File: config.mk
export PLATFORM = asap7
export DESIGN_NAME = ovf_case_monitor
export DESIGN_NICKNAME = d
export VERILOG_FILES = /design/src/rtl/ovf_case_monitor.sv
export SDC_FILE = /design/constraint.sdc
export NUM_CORES = 1
export LEC_CHECK = 0
export ABC_AREA = 1
export BUFFER_PORTS_ARGS = -buffer_cell BUFx2_ASAP7_75t_R
export CAP_MARGIN = 20
export CORE_ASPECT_RATIO = 2
export CORE_UTILIZATION = 60
export CORNER = TC
export CTS_CLUSTER_SIZE = 12
export DETAILED_ROUTE_END_ITERATION = 12
export PLACE_DENSITY = 0.81
export SLEW_MARGIN = 20
export SYNTH_ARGS = -nofsm -noshare
export SYNTH_HDL_FRONTEND = slang
export SYNTH_SLANG_ARGS = --single-unit
export TNS_END_PERCENT = 10
File: constraint.sdc
# times in ps, capacitances in fF
create_clock -name clk -period 920 [get_ports clk]
set_input_delay 138 -clock clk [delete_from_list [all_inputs] [get_ports clk]]
set_output_delay 138 -clock clk [all_outputs]
set_load 1 [all_outputs]
File: src/rtl/ovf_case_monitor.sv
// Runtime monitor for unsigned add/mul overflow and unmatched case selectors.
// Saturating event counters; snapshots are handed out over a valid/ready report port.
module ovf_case_monitor #(
  parameter int unsigned          W           = 4,
  parameter int unsigned          SEL_W       = 2,
  parameter int unsigned          CNT_W       = 8,
  parameter logic [2**SEL_W-1:0]  CASE_MASK   = 4'b0111,
  parameter bit                   CLR_ON_READ = 1'b1
) (
  input  logic             clk,
  input  logic             rst,
  input  logic             in_valid,
  input  logic [W-1:0]     op_a,
  input  logic [W-1:0]     op_b,
  input  logic [SEL_W-1:0] sel,
  input  logic             rpt_req,
  input  logic             rpt_ready,
  output logic             rpt_valid,
  output logic [CNT_W-1:0] rpt_add_cnt,
  output logic [CNT_W-1:0] rpt_mul_cnt,
  output logic [CNT_W-1:0] rpt_miss_cnt,
  output logic             sticky_any
);

  typedef enum logic {IDLE, HOLD} state_t;

  state_t state, state_nxt;

  logic             s1_valid;
  logic [W-1:0]     s1_a;
  logic [W-1:0]     s1_b;
  logic [SEL_W-1:0] s1_sel;

  logic [W:0]       sum;
  logic [2*W-1:0]   prod;
  logic [2:0]       ev;

  logic [2:0][CNT_W-1:0] live;
  logic [2:0][CNT_W-1:0] delta;

  logic take_snap;
  logic handshake;

  function automatic logic [CNT_W-1:0] sat_inc(input logic [CNT_W-1:0] v, input logic e);
    return (e && (v != '1)) ? v + CNT_W'(1) : v;
  endfunction

  // Stage 1: sample register
  always_ff @(posedge clk or posedge rst) begin
    if (rst) begin
      s1_valid <= 1'b0;
      s1_a     <= '0;
      s1_b     <= '0;
      s1_sel   <= '0;
    end else begin
      s1_valid <= in_valid;
      if (in_valid) begin
        s1_a   <= op_a;
        s1_b   <= op_b;
        s1_sel <= sel;
      end
    end
  end

  // Stage 2: event detection on the registered sample
  always_comb begin
    sum   = {1'b0, s1_a} + {1'b0, s1_b};
    prod  = {{W{1'b0}}, s1_a} * {{W{1'b0}}, s1_b};
    ev    = '0;
    ev[0] = s1_valid & sum[W];
    ev[1] = s1_valid & (|prod[2*W-1:W]);
    ev[2] = s1_valid & ~CASE_MASK[s1_sel];
  end

  // Report FSM: state register
  always_ff @(posedge clk or posedge rst) begin
    if (rst) begin
      state <= IDLE;
    end else begin
      state <= state_nxt;
    end
  end

  // Report FSM: next state
  always_comb begin
    state_nxt = state;
    unique case (state)
      IDLE:    if (rpt_req)   state_nxt = HOLD;
      HOLD:    if (rpt_ready) state_nxt = IDLE;
      default: state_nxt = IDLE;
    endcase
  end

  // Report FSM: outputs and strobes
  always_comb begin
    rpt_valid = 1'b0;
    take_snap = 1'b0;
    handshake = 1'b0;
    unique case (state)
      IDLE: take_snap = rpt_req;
      HOLD: begin
        rpt_valid = 1'b1;
        handshake = rpt_ready;
      end
      default: ;
    endcase
  end

  // delta tracks events since the snapshot so a clearing handshake keeps them
  always_ff @(posedge clk or posedge rst) begin
    if (rst) begin
      live  <= '0;
      delta <= '0;
    end else begin
      for (int unsigned i = 0; i < 3; i++) begin
        if (handshake && CLR_ON_READ) begin
          live[i] <= sat_inc(delta[i], ev[i]);
        end else begin
          live[i] <= sat_inc(live[i], ev[i]);
        end
        if (take_snap) begin
          delta[i] <= CNT_W'(ev[i]);
        end else if (state == HOLD) begin
          delta[i] <= sat_inc(delta[i], ev[i]);
        end
      end
    end
  end

  always_ff @(posedge clk or posedge rst) begin
    if (rst) begin
      rpt_add_cnt  <= '0;
      rpt_mul_cnt  <= '0;
      rpt_miss_cnt <= '0;
    end else if (take_snap) begin
      rpt_add_cnt  <= live[0];
      rpt_mul_cnt  <= live[1];
      rpt_miss_cnt <= live[2];
    end
  end

  always_ff @(posedge clk or posedge rst) begin
    if (rst) begin
      sticky_any <= 1'b0;
    end else if (handshake && CLR_ON_READ) begin
      sticky_any <= |ev;
    end else if (|ev) begin
      sticky_any <= 1'b1;
    end
  end

endmodule

File: asap7_excerpts/config.mk
# Some lines of asap7/config.mk
# A value set with ?= is a default, which the design's own settings replace.
export DONT_USE_CELLS          = *x1p*_ASAP7* *xp*_ASAP7*
export DONT_USE_CELLS          += SDF* ICG*
export IO_PLACER_H             ?= M4
export IO_PLACER_V             ?= M5
export MIN_ROUTING_LAYER       ?= M2
export MIN_CLK_ROUTING_LAYER   ?= M4
export MAX_ROUTING_LAYER       ?= M7
File: asap7_excerpts/tech.lef
# Some lines of asap7/lef/asap7_tech_1x_201209.lef
LAYER M2
  TYPE ROUTING ;
  DIRECTION HORIZONTAL ;
  WIDTH 0.018 ;
  PITCH 0.045 0.036 ;
END M2
LAYER M3
  TYPE ROUTING ;
  DIRECTION VERTICAL ;
  PITCH 0.036 ;
  WIDTH 0.018 ;
END M3
LAYER M4
  TYPE ROUTING ;
  DIRECTION HORIZONTAL ;
  PITCH 0.048 ;
  WIDTH 0.024 ;
END M4
LAYER M5
  TYPE ROUTING ;
  DIRECTION VERTICAL ;
  PITCH 0.048 ;
  WIDTH 0.024 ;
END M5
LAYER M6
  TYPE ROUTING ;
  DIRECTION HORIZONTAL ;
  PITCH 0.064 ;
  WIDTH 0.032 ;
END M6
LAYER M7
  TYPE ROUTING ;
  DIRECTION VERTICAL ;
  PITCH 0.064 ;
  WIDTH 0.032 ;
  TYPE ROUTING ;
  DIRECTION VERTICAL ;
END M7
# Some lines of asap7/lef/asap7sc7p5t_28_R_1x_220121a.lef
SITE asap7sc7p5t
  CLASS CORE ;
  SIZE 0.054 BY 0.270 ;
END asap7sc7p5t
File: asap7_excerpts/setRC.tcl
# Some lines of asap7/setRC.tcl
# Resistance in kohm and capacitance in fF, per um of wire. Final timing uses extracted values instead.
set_layer_rc -layer M2 -resistance 4.62311E-02 -capacitance 1.84542E-01
set_layer_rc -layer M3 -resistance 3.63251E-02 -capacitance 1.53955E-01
set_layer_rc -layer M4 -resistance 2.03083E-02 -capacitance 1.89434E-01
set_layer_rc -layer M5 -resistance 1.93005E-02 -capacitance 1.71593E-01
set_layer_rc -layer M6 -resistance 1.18619E-02 -capacitance 1.76146E-01
set_layer_rc -layer M7 -resistance 1.25311E-02 -capacitance 1.47030E-01
set_wire_rc -signal -resistance 3.23151E-02 -capacitance 1.73323E-01
set_wire_rc -clock -resistance 5.13971E-02 -capacitance 1.44549E-01
File: asap7_excerpts/cells.lib
/* Excerpt of the cell library that the flow read, with its values unchanged. Cells: for some kinds
   of gate, the type with the most instances after synthesis of the first run. Some cells of the
   worst setup path after synthesis of the first run are included. Delay tables are given for some
   arcs of that path, cut to the rows and columns near its slews and loads. Where several tables fit
   an arc's edges, the slowest sets its delay; tables that set no delay on this path are left out.
   The other tables are samples, cut to their first index points. All files have the units and
   conditions of the first. Other cells, attributes and tables are omitted. */
/* asap7/lib/NLDM/asap7sc7p5t_AO_RVT_TT_nldm_211120.lib.gz */
library (asap7sc7p5t_AO_RVT_TT_nldm_211120) {
  delay_model : table_lookup;
  capacitive_load_unit (1,ff);
  leakage_power_unit : "1pW";
  time_unit : "1ps";
  voltage_unit : "1V";
  nom_temperature : 25;
  nom_voltage : 0.7;
  operating_conditions (PVT_0P7V_25C) {
    process : 1;
    temperature : 25;
    voltage : 0.7;
  }
  lu_table_template (delay_template_7x7_x1) {
    variable_1 : input_net_transition;
    variable_2 : total_output_net_capacitance;
  }
  cell (AO21x1_ASAP7_75t_R) {
    area : 0.08748;
    leakage_power () {
      value : 121.333;
    }
    pin (Y) {
      direction : output;
      function : "(A1 * A2) + (B)";
      max_capacitance : 46.08;
    }
    pin (A1) {
      direction : input;
      capacitance : 0.556025;
      rise_capacitance : 0.556025;
      fall_capacitance : 0.547479;
    }
    pin (A2) {
      direction : input;
      capacitance : 0.57002;
      rise_capacitance : 0.57002;
      fall_capacitance : 0.56961;
    }
    pin (B) {
      direction : input;
      capacitance : 0.570737;
      rise_capacitance : 0.56451;
      fall_capacitance : 0.570737;
    }
  }
  cell (AOI21x1_ASAP7_75t_R) {
    area : 0.11664;
    pin (Y) {
      direction : output;
      function : "(!A1 * !B) + (!A2 * !B)";
      max_capacitance : 23.04;
      timing () {
        related_pin : "A2";
        timing_sense : negative_unate;
        timing_type : combinational;
        cell_fall (delay_template_7x7_x1) {
          index_1 ("40, 80");
          index_2 ("1.44, 2.88, 5.76");
          values ( \
            "16.7794, 21.8327, 30.7354", \
            "21.5903, 27.9274, 38.5339" \
          );
        }
      }
    }
    pin (A1) {
      direction : input;
      capacitance : 1.11252;
      rise_capacitance : 1.09883;
      fall_capacitance : 1.11252;
    }
    pin (A2) {
      direction : input;
      capacitance : 0.963289;
      rise_capacitance : 0.963289;
      fall_capacitance : 0.962465;
    }
    pin (B) {
      direction : input;
      capacitance : 1.13437;
      rise_capacitance : 1.13437;
      fall_capacitance : 1.1324;
    }
  }
}
/* asap7/lib/NLDM/asap7sc7p5t_INVBUF_RVT_TT_nldm_220122.lib.gz */
library (asap7sc7p5t_INVBUF_RVT_TT_nldm_211120) {
  cell (INVx1_ASAP7_75t_R) {
    area : 0.04374;
    leakage_power () {
      value : 51.1588;
    }
    pin (Y) {
      direction : output;
      function : "!A";
      max_capacitance : 46.08;
    }
    pin (A) {
      direction : input;
      capacitance : 0.619928;
      rise_capacitance : 0.619928;
      fall_capacitance : 0.619647;
    }
  }
}
/* asap7/lib/NLDM/asap7sc7p5t_OA_RVT_TT_nldm_211120.lib.gz */
library (asap7sc7p5t_OA_RVT_TT_nldm_211120) {
  lu_table_template (delay_template_7x7_x1) {
    variable_1 : input_net_transition;
    variable_2 : total_output_net_capacitance;
  }
  cell (OAI21x1_ASAP7_75t_R) {
    area : 0.11664;
    pin (Y) {
      direction : output;
      function : "(!A1 * !A2) + (!B)";
      max_capacitance : 46.08;
      timing () {
        related_pin : "A1";
        timing_sense : negative_unate;
        timing_type : combinational;
        cell_rise (delay_template_7x7_x1) {
          index_1 ("10, 20, 40");
          index_2 ("0.72, 1.44");
          values ( \
            "11.8486, 14.727", \
            "14.9952, 18.023", \
            "19.4931, 23.4895" \
          );
        }
      }
    }
    pin (A1) {
      direction : input;
      capacitance : 1.1124;
      rise_capacitance : 1.1124;
      fall_capacitance : 1.09705;
    }
    pin (A2) {
      direction : input;
      capacitance : 0.952497;
      rise_capacitance : 0.952497;
      fall_capacitance : 0.952422;
    }
    pin (B) {
      direction : input;
      capacitance : 1.25069;
      rise_capacitance : 1.24855;
      fall_capacitance : 1.25069;
    }
  }
}
/* asap7/lib/NLDM/asap7sc7p5t_SEQ_RVT_TT_nldm_220123.lib */
library (asap7sc7p5t_SEQ_RVT_TT_nldm_220123) {
  power_lut_template (passive_power_template_7x1) {
    variable_1 : input_transition_time;
  }
  cell (DFFASRHQNx1_ASAP7_75t_R) {
    area : 0.37908;
    leakage_power () {
      value : 288.555;
    }
    pin (QN) {
      direction : output;
      function : "IQN";
      max_capacitance : 46.08;
    }
    pin (CLK) {
      direction : input;
      capacitance : 0.462899;
      rise_capacitance : 0.462899;
      fall_capacitance : 0.461096;
      internal_power () {
        when : "(!D * !RESETN * !SETN * !QN)";
        rise_power (passive_power_template_7x1) {
          index_1 ("5, 10, 20");
          values ( \
            "0.267014, 0.264108, 0.259228" \
          );
        }
      }
    }
    pin (D) {
      direction : input;
      capacitance : 0.561679;
      rise_capacitance : 0.561679;
      fall_capacitance : 0.558755;
    }
    pin (RESETN) {
      direction : input;
      capacitance : 0.73979;
      rise_capacitance : 0.73979;
      fall_capacitance : 0.737324;
    }
    pin (SETN) {
      direction : input;
      capacitance : 1.07945;
      rise_capacitance : 1.07724;
      fall_capacitance : 1.07945;
    }
    ff (IQN,IQNN) {
      clear : "!SETN";
      clocked_on : "CLK";
      next_state : "!D";
      preset : "!RESETN";
    }
  }
}
/* asap7/lib/NLDM/asap7sc7p5t_SIMPLE_RVT_TT_nldm_211120.lib.gz */
library (asap7sc7p5t_SIMPLE_RVT_TT_nldm_211120) {
  lu_table_template (delay_template_7x7_x1) {
    variable_1 : input_net_transition;
    variable_2 : total_output_net_capacitance;
  }
  power_lut_template (power_template_7x7_x1) {
    variable_1 : input_transition_time;
    variable_2 : total_output_net_capacitance;
  }
  cell (FAx1_ASAP7_75t_R) {
    area : 0.20412;
    pin (CON) {
      direction : output;
      function : "(!A * !B) + (!A * !CI) + (!B * !CI)";
      max_capacitance : 46.08;
    }
    pin (SN) {
      direction : output;
      function : "(A * B * !CI) + (A * !B * CI) + (!A * B * CI) + (!A * !B * !CI)";
      max_capacitance : 46.08;
      timing () {
        related_pin : "CON";
        timing_sense : negative_unate;
        timing_type : combinational_fall;
        when : "(A * B * !CI)";
        cell_fall (delay_template_7x7_x1) {
          index_1 ("20, 40, 80");
          index_2 ("0.72, 1.44");
          values ( \
            "14.0135, 17.6039", \
            "18.2866, 23.1746", \
            "23.8213, 30.5483" \
          );
        }
      }
    }
    pin (A) {
      direction : input;
      capacitance : 1.82696;
      rise_capacitance : 1.82329;
      fall_capacitance : 1.82696;
    }
    pin (B) {
      direction : input;
      capacitance : 1.99671;
      rise_capacitance : 1.99586;
      fall_capacitance : 1.99671;
    }
    pin (CI) {
      direction : input;
      capacitance : 1.49446;
      rise_capacitance : 1.4923;
      fall_capacitance : 1.49446;
    }
  }
  cell (NAND2x2_ASAP7_75t_R) {
    area : 0.1458;
    pin (Y) {
      direction : output;
      function : "(!A) + (!B)";
      max_capacitance : 92.16;
      timing () {
        related_pin : "B";
        timing_sense : negative_unate;
        timing_type : combinational;
        cell_rise (delay_template_7x7_x1) {
          index_1 ("20, 40, 80");
          index_2 ("1.44, 2.88");
          values ( \
            "13.4508, 16.9193", \
            "17.9853, 22.6464", \
            "24.4276, 30.8978" \
          );
        }
      }
    }
    pin (A) {
      direction : input;
      capacitance : 1.92205;
      rise_capacitance : 1.92205;
      fall_capacitance : 1.84754;
    }
    pin (B) {
      direction : input;
      capacitance : 2.03952;
      rise_capacitance : 2.03814;
      fall_capacitance : 2.03952;
    }
  }
  cell (NOR2x1_ASAP7_75t_R) {
    area : 0.08748;
    leakage_power () {
      value : 82.0628;
    }
    pin (Y) {
      direction : output;
      function : "(!A * !B)";
      max_capacitance : 46.08;
      internal_power () {
        related_pin : "B";
        rise_power (power_template_7x7_x1) {
          index_1 ("5, 10, 20");
          index_2 ("0.72, 1.44");
          values ( \
            "0.228081, 0.232551", \
            "0.22085, 0.227728", \
            "0.215885, 0.21955" \
          );
        }
      }
    }
    pin (A) {
      direction : input;
      capacitance : 1.00136;
      rise_capacitance : 0.963743;
      fall_capacitance : 1.00136;
    }
    pin (B) {
      direction : input;
      capacitance : 1.01718;
      rise_capacitance : 1.01718;
      fall_capacitance : 1.01471;
    }
  }
  cell (OR2x2_ASAP7_75t_R) {
    area : 0.08748;
    pin (Y) {
      direction : output;
      function : "(A) + (B)";
      max_capacitance : 92.16;
      timing () {
        related_pin : "A";
        timing_sense : positive_unate;
        timing_type : combinational;
        cell_fall (delay_template_7x7_x1) {
          index_1 ("5, 10, 20, 40");
          index_2 ("1.44, 2.88, 5.76");
          values ( \
            "23.2918, 26.7255, 32.4017", \
            "24.6665, 28.09, 33.7801", \
            "27.2694, 30.695, 36.3814", \
            "31.9169, 35.3714, 41.1203" \
          );
        }
      }
    }
    pin (A) {
      direction : input;
      capacitance : 0.506717;
      rise_capacitance : 0.495458;
      fall_capacitance : 0.506717;
    }
    pin (B) {
      direction : input;
      capacitance : 0.520764;
      rise_capacitance : 0.520764;
      fall_capacitance : 0.519559;
    }
  }
}
Word level (Yosys, flattened, before mapping)
Index checks and enable logic that the tools add are counted.
{ "totals": {"register_bits": 85, "inputBits": 15} }
{ "classes": {"add_sub_neg": 7, "mul": 1, "order_cmp": 1, "n_eq_ne": 6, "muxes": 25, "bitwise_logic": 5, "reduce_logical": 13} }
{ "op_table": {"columns": ["op", "n"], "rows": [
  ["$mux 8", 15],
  ["$add 8x1->8 const B", 6],
  ["$ne 8x8->1 const B", 6],
  ["$reduce_bool 2->1", 5],
  ["$mul 4x4->8", 1],
  ["$mux 1", 8],
  ["$logic_and 1x1->1", 6],
  ["$add 4x4->5", 1],
  ["$reduce_or 4->1", 1],
  ["$and 1x1->1", 3],
  ["$lt 2x3->1 const B", 1],
  ["$reduce_or 3->1", 1],
  ["$bmux 1 s2", 1],
  ["$not 1->1", 2],
  ["$pmux 1 s2", 1]
]} }

Longest topological paths before layout
Gate-level depths: netlist of the first run.
{ "depth": {"word_depth": 8, "mapped_depth": 18, "depth_no_buf": 16} }

Worst setup path before layout of the first run
OpenSTA, ideal clock, no wires.
{ "synth_timing": {"path_kind": "register to register", "start": "register s1_b[2]", "end": "register live[9] in the netlist's numbering", "setup_time_ps": 22.7, "arrival_ps": 518.4, "required_time_ps": 897.3, "slack_ps": 378.9, "path_stages_with_launch": 18, "path_buffers": 3, "period_less_slack_ps": 541.1, "cell_sequence": "DFFASRHQNx1 BUFx6f OR2x2 BUFx2 FAx1 XOR2x2 INVx1 FAx1 AO21x1 AOI211x1 AND2x2 INVx1 OAI21x1 BUFx6f NOR2x2 NOR2x2 AOI21x1 NAND2x2"} }
{ "synth_between": {"elab_chain_cells": 6} }
{ "synth_lines": {"columns": ["element", "line", "source"], "rows": [
  ["start: declaration", "31", "logic [W-1:0] s1_b;"],
  ["start signal: assignment", "59", "s1_b <= op_b;"],
  ["$mul 4x4->8 (*)", "68", "prod = {{W{1'b0}}, s1_a} * {{W{1'b0}}, s1_b};"],
  ["$reduce_or 4->1 (*)", "71", "ev[1] = s1_valid & (|prod[2*W-1:W]);"],
  ["$and 1x1->1 (*)", "71", null],
  ["$logic_and 1x1->1", "45", "return (e && (v != '1)) ? v + CNT_W'(1) : v;"],
  ["$mux 8", null, null],
  ["$mux 8", "116", "if (handshake && CLR_ON_READ) begin"],
  ["end signal: indexed assignment", "117", "live[i] <= sat_inc(delta[i], ev[i]);"],
  ["end signal: indexed assignment", "119", "live[i] <= sat_inc(live[i], ev[i]);"],
  ["end: declaration", "38", "logic [2:0][CNT_W-1:0] live;"]
]} }
Mark *: on every way between the ends. The rest lies on a longest branch, timed or not.
A chain may end at the register's enable or synchronous reset.

Final worst setup path of the first run
Ends and elaborated chain as after synthesis.

Use of the excerpt's cells after synthesis of the first run
{ "synth_cells_by_type": {"columns": ["lib_cell", "n", "area_um2"], "rows": [
  ["INVx1", 100, 4.374],
  ["DFFASRHQNx1", 85, 32.222],
  ["NOR2x1", 66, 5.774],
  ["AO21x1", 57, 4.986],
  ["OAI21x1", 36, 4.199],
  ["AOI21x1", 31, 3.616],
  ["OR2x2", 3, 0.262],
  ["FAx1", 2, 0.408],
  ["NAND2x2", 2, 0.292],
  ["other types (28)", 205, 22.162],
  ["total", 587, 78.295]
]} }

Slew, load and delay along the worst setup path after synthesis of the first run
OpenSTA, ideal clock, no wires.
{ "synth_path_start": {"path_kind": "register to register", "launch_clock_arrival_ps": 0.0} }
{ "synth_path_arcs": {"columns": ["lib_cell", "pins", "edges", "in_slew_ps", "fanout", "load_fF", "cell_delay_ps", "out_arrival_ps"], "rows": [
  ["DFFASRHQNx1", "CLK->QN", "rise->fall", 0.0, 1, 1.20, 54.5, 54.5],
  ["BUFx6f", "A->Y", "fall->fall", 25.6, 6, 6.43, 25.6, 80.1],
  ["OR2x2", "A->Y", "fall->fall", 12.4, 1, 0.53, 23.1, 103.3],
  ["BUFx2", "A->Y", "fall->fall", 8.2, 2, 2.75, 22.3, 125.6],
  ["FAx1", "CI->SN", "fall->fall", 13.9, 3, 1.98, 63.1, 188.7],
  ["XOR2x2", "B->Y", "fall->rise", 47.3, 3, 2.83, 48.9, 237.6],
  ["INVx1", "A->Y", "rise->fall", 19.6, 3, 4.21, 22.5, 260.1],
  ["FAx1", "B->CON", "fall->rise", 31.2, 2, 1.87, 38.0, 298.1],
  ["FAx1", "CON->SN", "rise->fall", 54.6, 1, 0.57, 19.2, 317.2],
  ["AO21x1", "B->Y", "fall->fall", 28.3, 1, 0.96, 27.4, 344.7],
  ["AOI211x1", "C->Y", "fall->rise", 11.8, 1, 0.53, 12.8, 357.5],
  ["AND2x2", "B->Y", "rise->rise", 19.6, 2, 1.72, 24.7, 382.1],
  ["INVx1", "A->Y", "rise->fall", 13.1, 1, 1.10, 9.9, 392.0],
  ["OAI21x1", "A1->Y", "fall->rise", 10.8, 1, 1.20, 14.0, 406.0],
  ["BUFx6f", "A->Y", "rise->rise", 19.0, 10, 11.35, 25.9, 432.0],
  ["NOR2x2", "B->Y", "rise->fall", 21.0, 8, 8.81, 25.3, 457.3],
  ["NOR2x2", "B->Y", "fall->rise", 40.5, 7, 6.90, 30.4, 487.7],
  ["AOI21x1", "A2->Y", "rise->fall", 40.0, 1, 2.04, 18.9, 506.6],
  ["NAND2x2", "B->Y", "fall->rise", 22.7, 1, 0.56, 11.8, 518.4]
]} }
{ "synth_capture": {"arrival_ps": 518.4, "required_time_ps": 897.3, "slack_ps": 378.9} }

==> key figures, run 1 <==
Critical path
  • Crit path kind: reg2reg
  • Crit-path leading delay family: simple AND/OR/NAND/NOR gates
  • CP Cell Sequence: OR2x2 -> FAx1 -> XOR2x2 -> INVx1 -> FAx1 -> AO21x1 -> AOI211x1 -> AND2x2 -> INVx1 -> OAI21x1 -> NOR2x2 -> NOR2x2 -> AOI21x1 -> NAND2x2
  • CP Capture Type: flop
  • Crit-path max FO: 10
  • Critical path startpoint category: flop
  • Worst Path Arrival: 677 ps
  • Register-to-register path setup slack: 290 ps
  • FF-to-FF Start: s1_b[2]
  • Critical path buffers and inverters: 2
  • Req. time, crit path: 967 ps
  • CP max stage delay: 92 ps
  • Max stage delay cell, worst path: DFFASRHQNx1
  • RR Endpoint: live[9]
  • Worst r2r path cells: 14

Timing
  • WHS: 58.93 ps
  • Crit path time final: 630.4 ps
  • Hold Vio Cnt, Final: 0
  • RSZ-0062 raised after global routing: false
  • Clock skew: 5.359 ps
  • Final setup TNS: 0 ps
  • Finish-stage setup viols: 0
  • Final Max Tran Viols: 0
  • Slew headroom: 24.53%
  • Final Cycle Share: 68.52%
  • FMAX: 1.586 GHz
  • Worst Max-Slew Pin Slew: 241.5 ps

Worst hold path
  • Hold Path Cell Cnt: 1
  • Hold Path End: live[19]
  • Hold_sp: live[19]
  • Hold Path Class: reg2reg

Route
  • Via count: 5093
  • 1st-iter DRT viols: 96
  • Drt total wl: 1346 um
  • DRC viols: 0
  • Drt pass-1 iters: 4
  • Post-DR vias/cell: 6.196
  • Antenna-violating nets left: 0
  • Average wire per standard cell: 1.637 um

Status
  • Status: finished, final reports clean

Logic synthesis
  • Combinational family with the most area after synthesis: compound AO/OA/AOI/OAI gates
  • Post-synthesis compound-gate area fraction: 23.31%
  • Dominant cell by count in the synthesized netlist: INVx1
  • Seq/Total Area, Yosys: 41.15%
  • Fraction of the mapped netlist area in simple logic gates: 21.53%
  • Post-synth top cells: INVx1, DFFASRHQNx1, NOR2x1, AO21x1, NAND2x1
  • Yosys warns: 1
  • Synth top area share: 41.15%
  • Synth top area cells: DFFASRHQNx1, NOR2x1, AO21x1
  • Post-synthesis xor/xnor area fraction: 4.953%
  • Flops & latches, synth: 85
  • Ys flop type: DFFASRHQNx1
  • Adder-cell area share of the yosys netlist: 0.5214%
  • Area leader, netlist: DFFASRHQNx1
  • Syn Area/Cell: 0.1334 um2
  • Mapped Cells: 587
  • Mapped Area: 78.30 um2
  • Post-synth ARST share: 100.0%
  • Yosys cell types: 37

Finish
  • Final #Nets: 716
  • Fraction of layout instances using a drive strength above 1: 18.32%
  • Area of the multi-input gates: 39.40 um2
  • N_diodes: 0
  • Filler cell count: 719
  • Syn-to-layout area delta: 12.48%
  • Design area: 88.06 um2
  • Reg area: 32.22 um2

Clocking
  • CTS clk-pin slew, worst paths: 30 ps
  • Total CTS buffers: 9
  • Clk root buf: BUFx4
  • CTS Hold Bufs: 0
  • CTS tree: done
  • CTS H-tree lvls: 3
  • # clock sinks: 85
  • Post-CTS resize count: 0
  • Post-CTS setup buffer count: 0
  • Max Buffers Root-to-Sink: 2
  • Clk Latency, worst-skew pair: 66 ps

Pwr
  • Leakage: 55.35 nW
  • Max VDD drop: 0.001239 V
  • Overall Power: 0.4069 mW
  • Power Dens Cells: 4620 nW/um2

Floorplanning
  • Top Ports: 41
  • Die Ht: 18.15 um
  • Starting Density: 61.09%
  • Die Width: 10.08 um
  • Core box area: 128.2 um2
  • Row count: 59
  • Total die area: 182.9 um2

Placed design
  • PortBufs: 40
  • Hpwl dp: 1061 um
  • GP Congestion: 0.5467
  • Cell Area, Placed: 86.39 um2

GRT
  • M4 Resource Use GR: 2.081%
  • GRT Total Usage: 9.557%
  • Grt M2 use: 17.22%
  • Largest net degree at the start of global routing: 63
  • Grt ovf: 0
  • Vias in the first global route: 5057
  • M3 Track Usage GR: 23.88%
  • Grt peak-use layer: M3
  • First-pass GRT wire length: 2274 um

Run
  • Max-Cap Viols: 0
[state kept, by name, indices dropped and copies added (netlist names)]
register and flops:
rpt_mul_cnt 8, s1_b 4, s1_valid 1, sticky_any 1, delta 24, s1_sel 2, state 1, s1_a 4
rpt_miss_cnt 8, live 24, rpt_add_cnt 8
[logic make-up (layout without fill, tap and decap cells)]
kind of cell             Yosys count  after routing
AND/OR/NAND/NOR                  180            180
AO/OA/AOI/OAI                    168            168
buffers and inverters            127            160
flip-flops                        85             85
XOR/XNOR                          24             24
adder cells (fa/ha/maj)            2              2
other                              1             85
[per-layer routing]
metal / vias to the layer above / routed length, um
M1: 2012 / -
M2: 2867 / 417
M3: 191 / 820
M4: 23 / 78
M5: 0 / 30
M6: 0 / 0
M7: - / 0
[worst max-delay path by stage]
stage	from	slack, ps	cells past startpoint	end
2_1_floorplan	s1_b[2]	379	17	live[9]
3_3_place_gp	s1_b[2]	312	14	live[9]
3_5_place_dp	s1_b[2]	292	14	live[9]
4_1_cts	s1_b[2]	292	14	live[9]
5_1_grt	s1_b[2]	264	14	live[9]
6_report	s1_b[2]	290	14	live[9]
[report_power, final]
part / switching, mW / internal, mW
clock network: 0.0409 / 0.0257
logic: 0.0919 / 0.0802
registers: 0.0304 / 0.138
total: 0.163 / 0.244
[placed cells by master (no fill, tap or decap), types with 3 or more instances in the layout]
| master | instances |
|---|---|
| XOR2x2 | 22 |
| OA21x2 | 16 |
| NOR3x1 | 3 |
| AO32x1 | 5 |
| OR3x1 | 17 |
| INVx1 | 99 |
| DFFASRHQNx1 | 85 |
| AOI22x1 | 9 |
| AND3x1 | 11 |
| OAI21x1 | 36 |
| OAI22x1 | 3 |
| BUFx2 | 40 |
| NAND2x1 | 48 |
| BUFx4 | 9 |
| AO21x1 | 57 |
| AOI21x1 | 31 |
| AO22x1 | 7 |
| NOR2x1 | 66 |
| NAND3x1 | 4 |
| NOR2x2 | 6 |
| INVx3 | 3 |
| AND2x2 | 15 |
| TIEHIx1 | 85 |
| OR2x2 | 3 |
[area by class of cell]
type	instances	share of cell area, %
multi-input cells	374	44.74
flip-flops and latches	85	36.59
inverters	102	5.132
tie cells	85	4.222
well taps	118	3.907
repair buffers	42	3.510
clock buffers	10	1.275
clock inverters	6	0.6291
[metrics by stage]
| stage | cells | setup slack (ps) | util [%] |
|---|---|---|---|
| finish | 822 | 289.6 | 68.71 |
| global route | 822 | 264.1 | 68.71 |
| CTS | 822 | 292.1 | 68.71 |
| detailed placement | 806 | 291.9 | 67.40 |
| global placement | 806 | 311.6 | 67.40 |
| floorplan | 671 | 378.9 | - |
(Power assumes the default switching activity.)
==> run 2: changes to the inputs <==
- clock period: 920 -> 630 ps (I/O delays scaled with it)
==> run 2 against run 1 <==
Critical endpoint unchanged. Utilization grew 0.46 points. Highest routed layer unchanged. First-iteration DRC count down 19%. Cell count up 0.61%. Combinational power is 47% higher. Sequential power up 46%.
==> key figures, run 2 (synthesized netlist as in run 1, its figures left out) <==
Critical path
  • Crit-path leading delay family: simple AND/OR/NAND/NOR gates
  • Worst Path Arrival: 603 ps (-74 ps)
  • CP max stage delay: 87 ps (-5 ps)
  • Max stage delay cell, worst path: DFFASRHQNx1
  • Register-to-register path setup slack: 73 ps (-216 ps)
  • Req. time, crit path: 676 ps (-291 ps)
  • Crit-path max FO: 8 (-2)
  • CP Capture Type: flop
  • CP Cell Sequence: OR2x2 -> FAx1 -> XOR2x2 -> INVx1 -> FAx1 -> AO21x1 -> AOI211x1 -> AND2x2 -> INVx1 -> OAI21x1 -> NOR2x2 -> NOR2x2 -> AOI21x1 -> NAND2x2
  • Critical path startpoint category: flop
  • Crit path kind: reg2reg
  • Critical path buffers and inverters: 2 (unchanged)

Clocking
  • CTS tree: done
  • Max Buffers Root-to-Sink: 2 (unchanged)
  • Total CTS buffers: 9 (unchanged)
  • CTS H-tree lvls: 3 (unchanged)
  • Clk root buf: BUFx4
  • CTS clk-pin slew, worst paths: 26 ps (-3 ps)
  • CTS Hold Bufs: 0 (unchanged)
  • Post-CTS setup buffer count: 0 (unchanged)
  • Clk Latency, worst-skew pair: 65 ps (about the same)
  • Post-CTS resize count: 0 (unchanged)
  • # clock sinks: 85 (unchanged)

Route
  • Drt total wl: 1349 um (+0.22%)
  • Post-DR vias/cell: 6.213 (+0.27%)
  • Average wire per standard cell: 1.631 um (-0.38%)
  • DRC viols: 0 (unchanged)
  • Antenna-violating nets left: 0 (unchanged)
  • Drt pass-1 iters: 2 (-2)
  • 1st-iter DRT viols: 78 (-19%)
  • Via count: 5138 (+0.88%)

Status
  • Status: finished, final reports clean

Finish
  • Most common cell after layout, fill and taps aside: INVx1
  • Most frequent cells in the layout: INVx1, DFFASRHQNx1, TIEHIx1
  • N_diodes: 0 (unchanged)
  • Design area: 88.65 um2 (+0.66%)
  • Syn-to-layout area delta: 13.22%
  • Final #Nets: 721 (+0.70%)
  • Area of the multi-input gates: 39.40 um2 (unchanged)
  • Top Registers: delta x24, live x24
  • Fraction of layout instances using a drive strength above 1: 18.90% (+0.58 points)
  • Filler cell count: 717 (-0.28%)
  • Reg area: 32.22 um2 (unchanged)

Pwr
  • NetSw: 0.2343 mW (+44%)
  • P_int: 0.3656 mW (+50%)
  • Clock share of power: 17.1% (+0.7 points)
  • Seq pwr share: 40.8% (-0.5 points)
  • Overall Power: 0.5999 mW (+47%)
  • Max VDD drop: 0.001905 V (+54%)
  • Comb pwr share: 42.1% (-0.2 points)
  • Leakage: 56.13 nW (+1.4%)
  • Power Dens Cells: 6768 nW/um2 (+46%)
  • Switch share: 39.05% (-1.1 points)

Timing
  • Slew headroom: 27.86% (+3.3 points)
  • Final setup TNS: 0 ps (unchanged)
  • RSZ-0062 raised after global routing: false
  • Finish-stage setup viols: 0 (unchanged)
  • FMAX: 1.796 GHz (+13%)
  • Clock skew: 4.543 ps (-0.8159 ps)
  • Final Max Tran Viols: 0 (unchanged)
  • Final Cycle Share: 88.38% (+20 points)
  • Crit path time final: 556.8 ps (-73.55 ps)
  • Worst Max-Slew Pin Slew: 230.9 ps (-10.66 ps)
  • Hold Vio Cnt, Final: 0 (unchanged)
  • Final worst-path setup slack: 73.19 ps (-216.4 ps)

GRT
  • First-pass GRT wire length: 2265 um (-0.40%)
  • Grt ovf: 0 (unchanged)
  • Largest net degree at the start of global routing: 52 (-17%)
  • GRT Total Usage: 9.547% (-0.010 points)
  • Vias in the first global route: 5019 (-0.75%)

Floorplanning
  • Die Ht: 18.15 um (unchanged)
  • Row count: 59 (unchanged)
  • Total die area: 182.9 um2 (unchanged)
  • Core box area: 128.2 um2 (unchanged)
  • Die Width: 10.08 um (unchanged)
  • Starting Density: 61.09% (unchanged)
  • Top Ports: 41 (unchanged)

Placed design
  • Cell Area, Placed: 86.82 um2 (+0.51%)
  • Hpwl dp: 1075 um (+1.4%)
  • PortBufs: 40 (unchanged)
  • GP Congestion: 0.5611 (+2.6%)
  • Pre-CTS setup slack: 73.16 ps (-218.7 ps)

Worst hold path
  • Hold Path Class: in2reg

Run
  • Max-Cap Viols: 0 (unchanged)
## run 2: per-layer routing
layer | wire length [um] | global-route usage, % | vias to the layer above
M1 | - | - | 2022
M2 | 408 | 17.39 | 2832
M3 | 815 | 23.68 | 256
M4 | 98 | 2.308 | 28
M5 | 26 | 2.260 | 0
M6 | 0 | 0 | 0
M7 | 0 | 0 | -
## run 2: worst paths after layout
kind,end,start,cells past startpoint
worst max-delay path,live[9],s1_a[2],14
worst min-delay path,s1_sel[1],sel[1],2
worst max register to register,live[9],s1_a[2],14
worst min register to register,live[3],live[3],1
max in group asynchronous,live[21],rst,3
min in group asynchronous,live[6],rst,2
## run 2: final cells by class
| cell class | instances | area share (%) |
|---|---|---|
| clock buffers | 12 | 1.661 |
| flip-flops and latches | 85 | 36.35 |
| well taps | 118 | 3.882 |
| tie cells | 85 | 4.194 |
| multi-input cells | 374 | 44.44 |
| clock inverters | 4 | 0.3947 |
| inverters | 102 | 5.099 |
| repair buffers | 47 | 3.980 |
## run 2: power by group through the flow
stage / logic, mW / clock network [mW] / registers [mW]
3_5_place_dp: 0.253 / 0 / 0.250
6_report: 0.253 / 0.102 / 0.245
4_1_cts: 0.254 / 0.103 / 0.245
2_1_floorplan: 0.216 / 0 / 0.242
3_3_place_gp: 0.249 / 0 / 0.248
5_1_grt: 0.267 / 0.108 / 0.248
## run 2: metrics by stage
step	std cells	utilization, %	hold slack (ps)
final	827	69.16	45.74
after global routing	827	69.16	41.77
after CTS	827	69.16	44.22
after detailed placement	811	67.74	58.60
after global placement	811	67.74	58.26
after floorplan	671	-	56.41
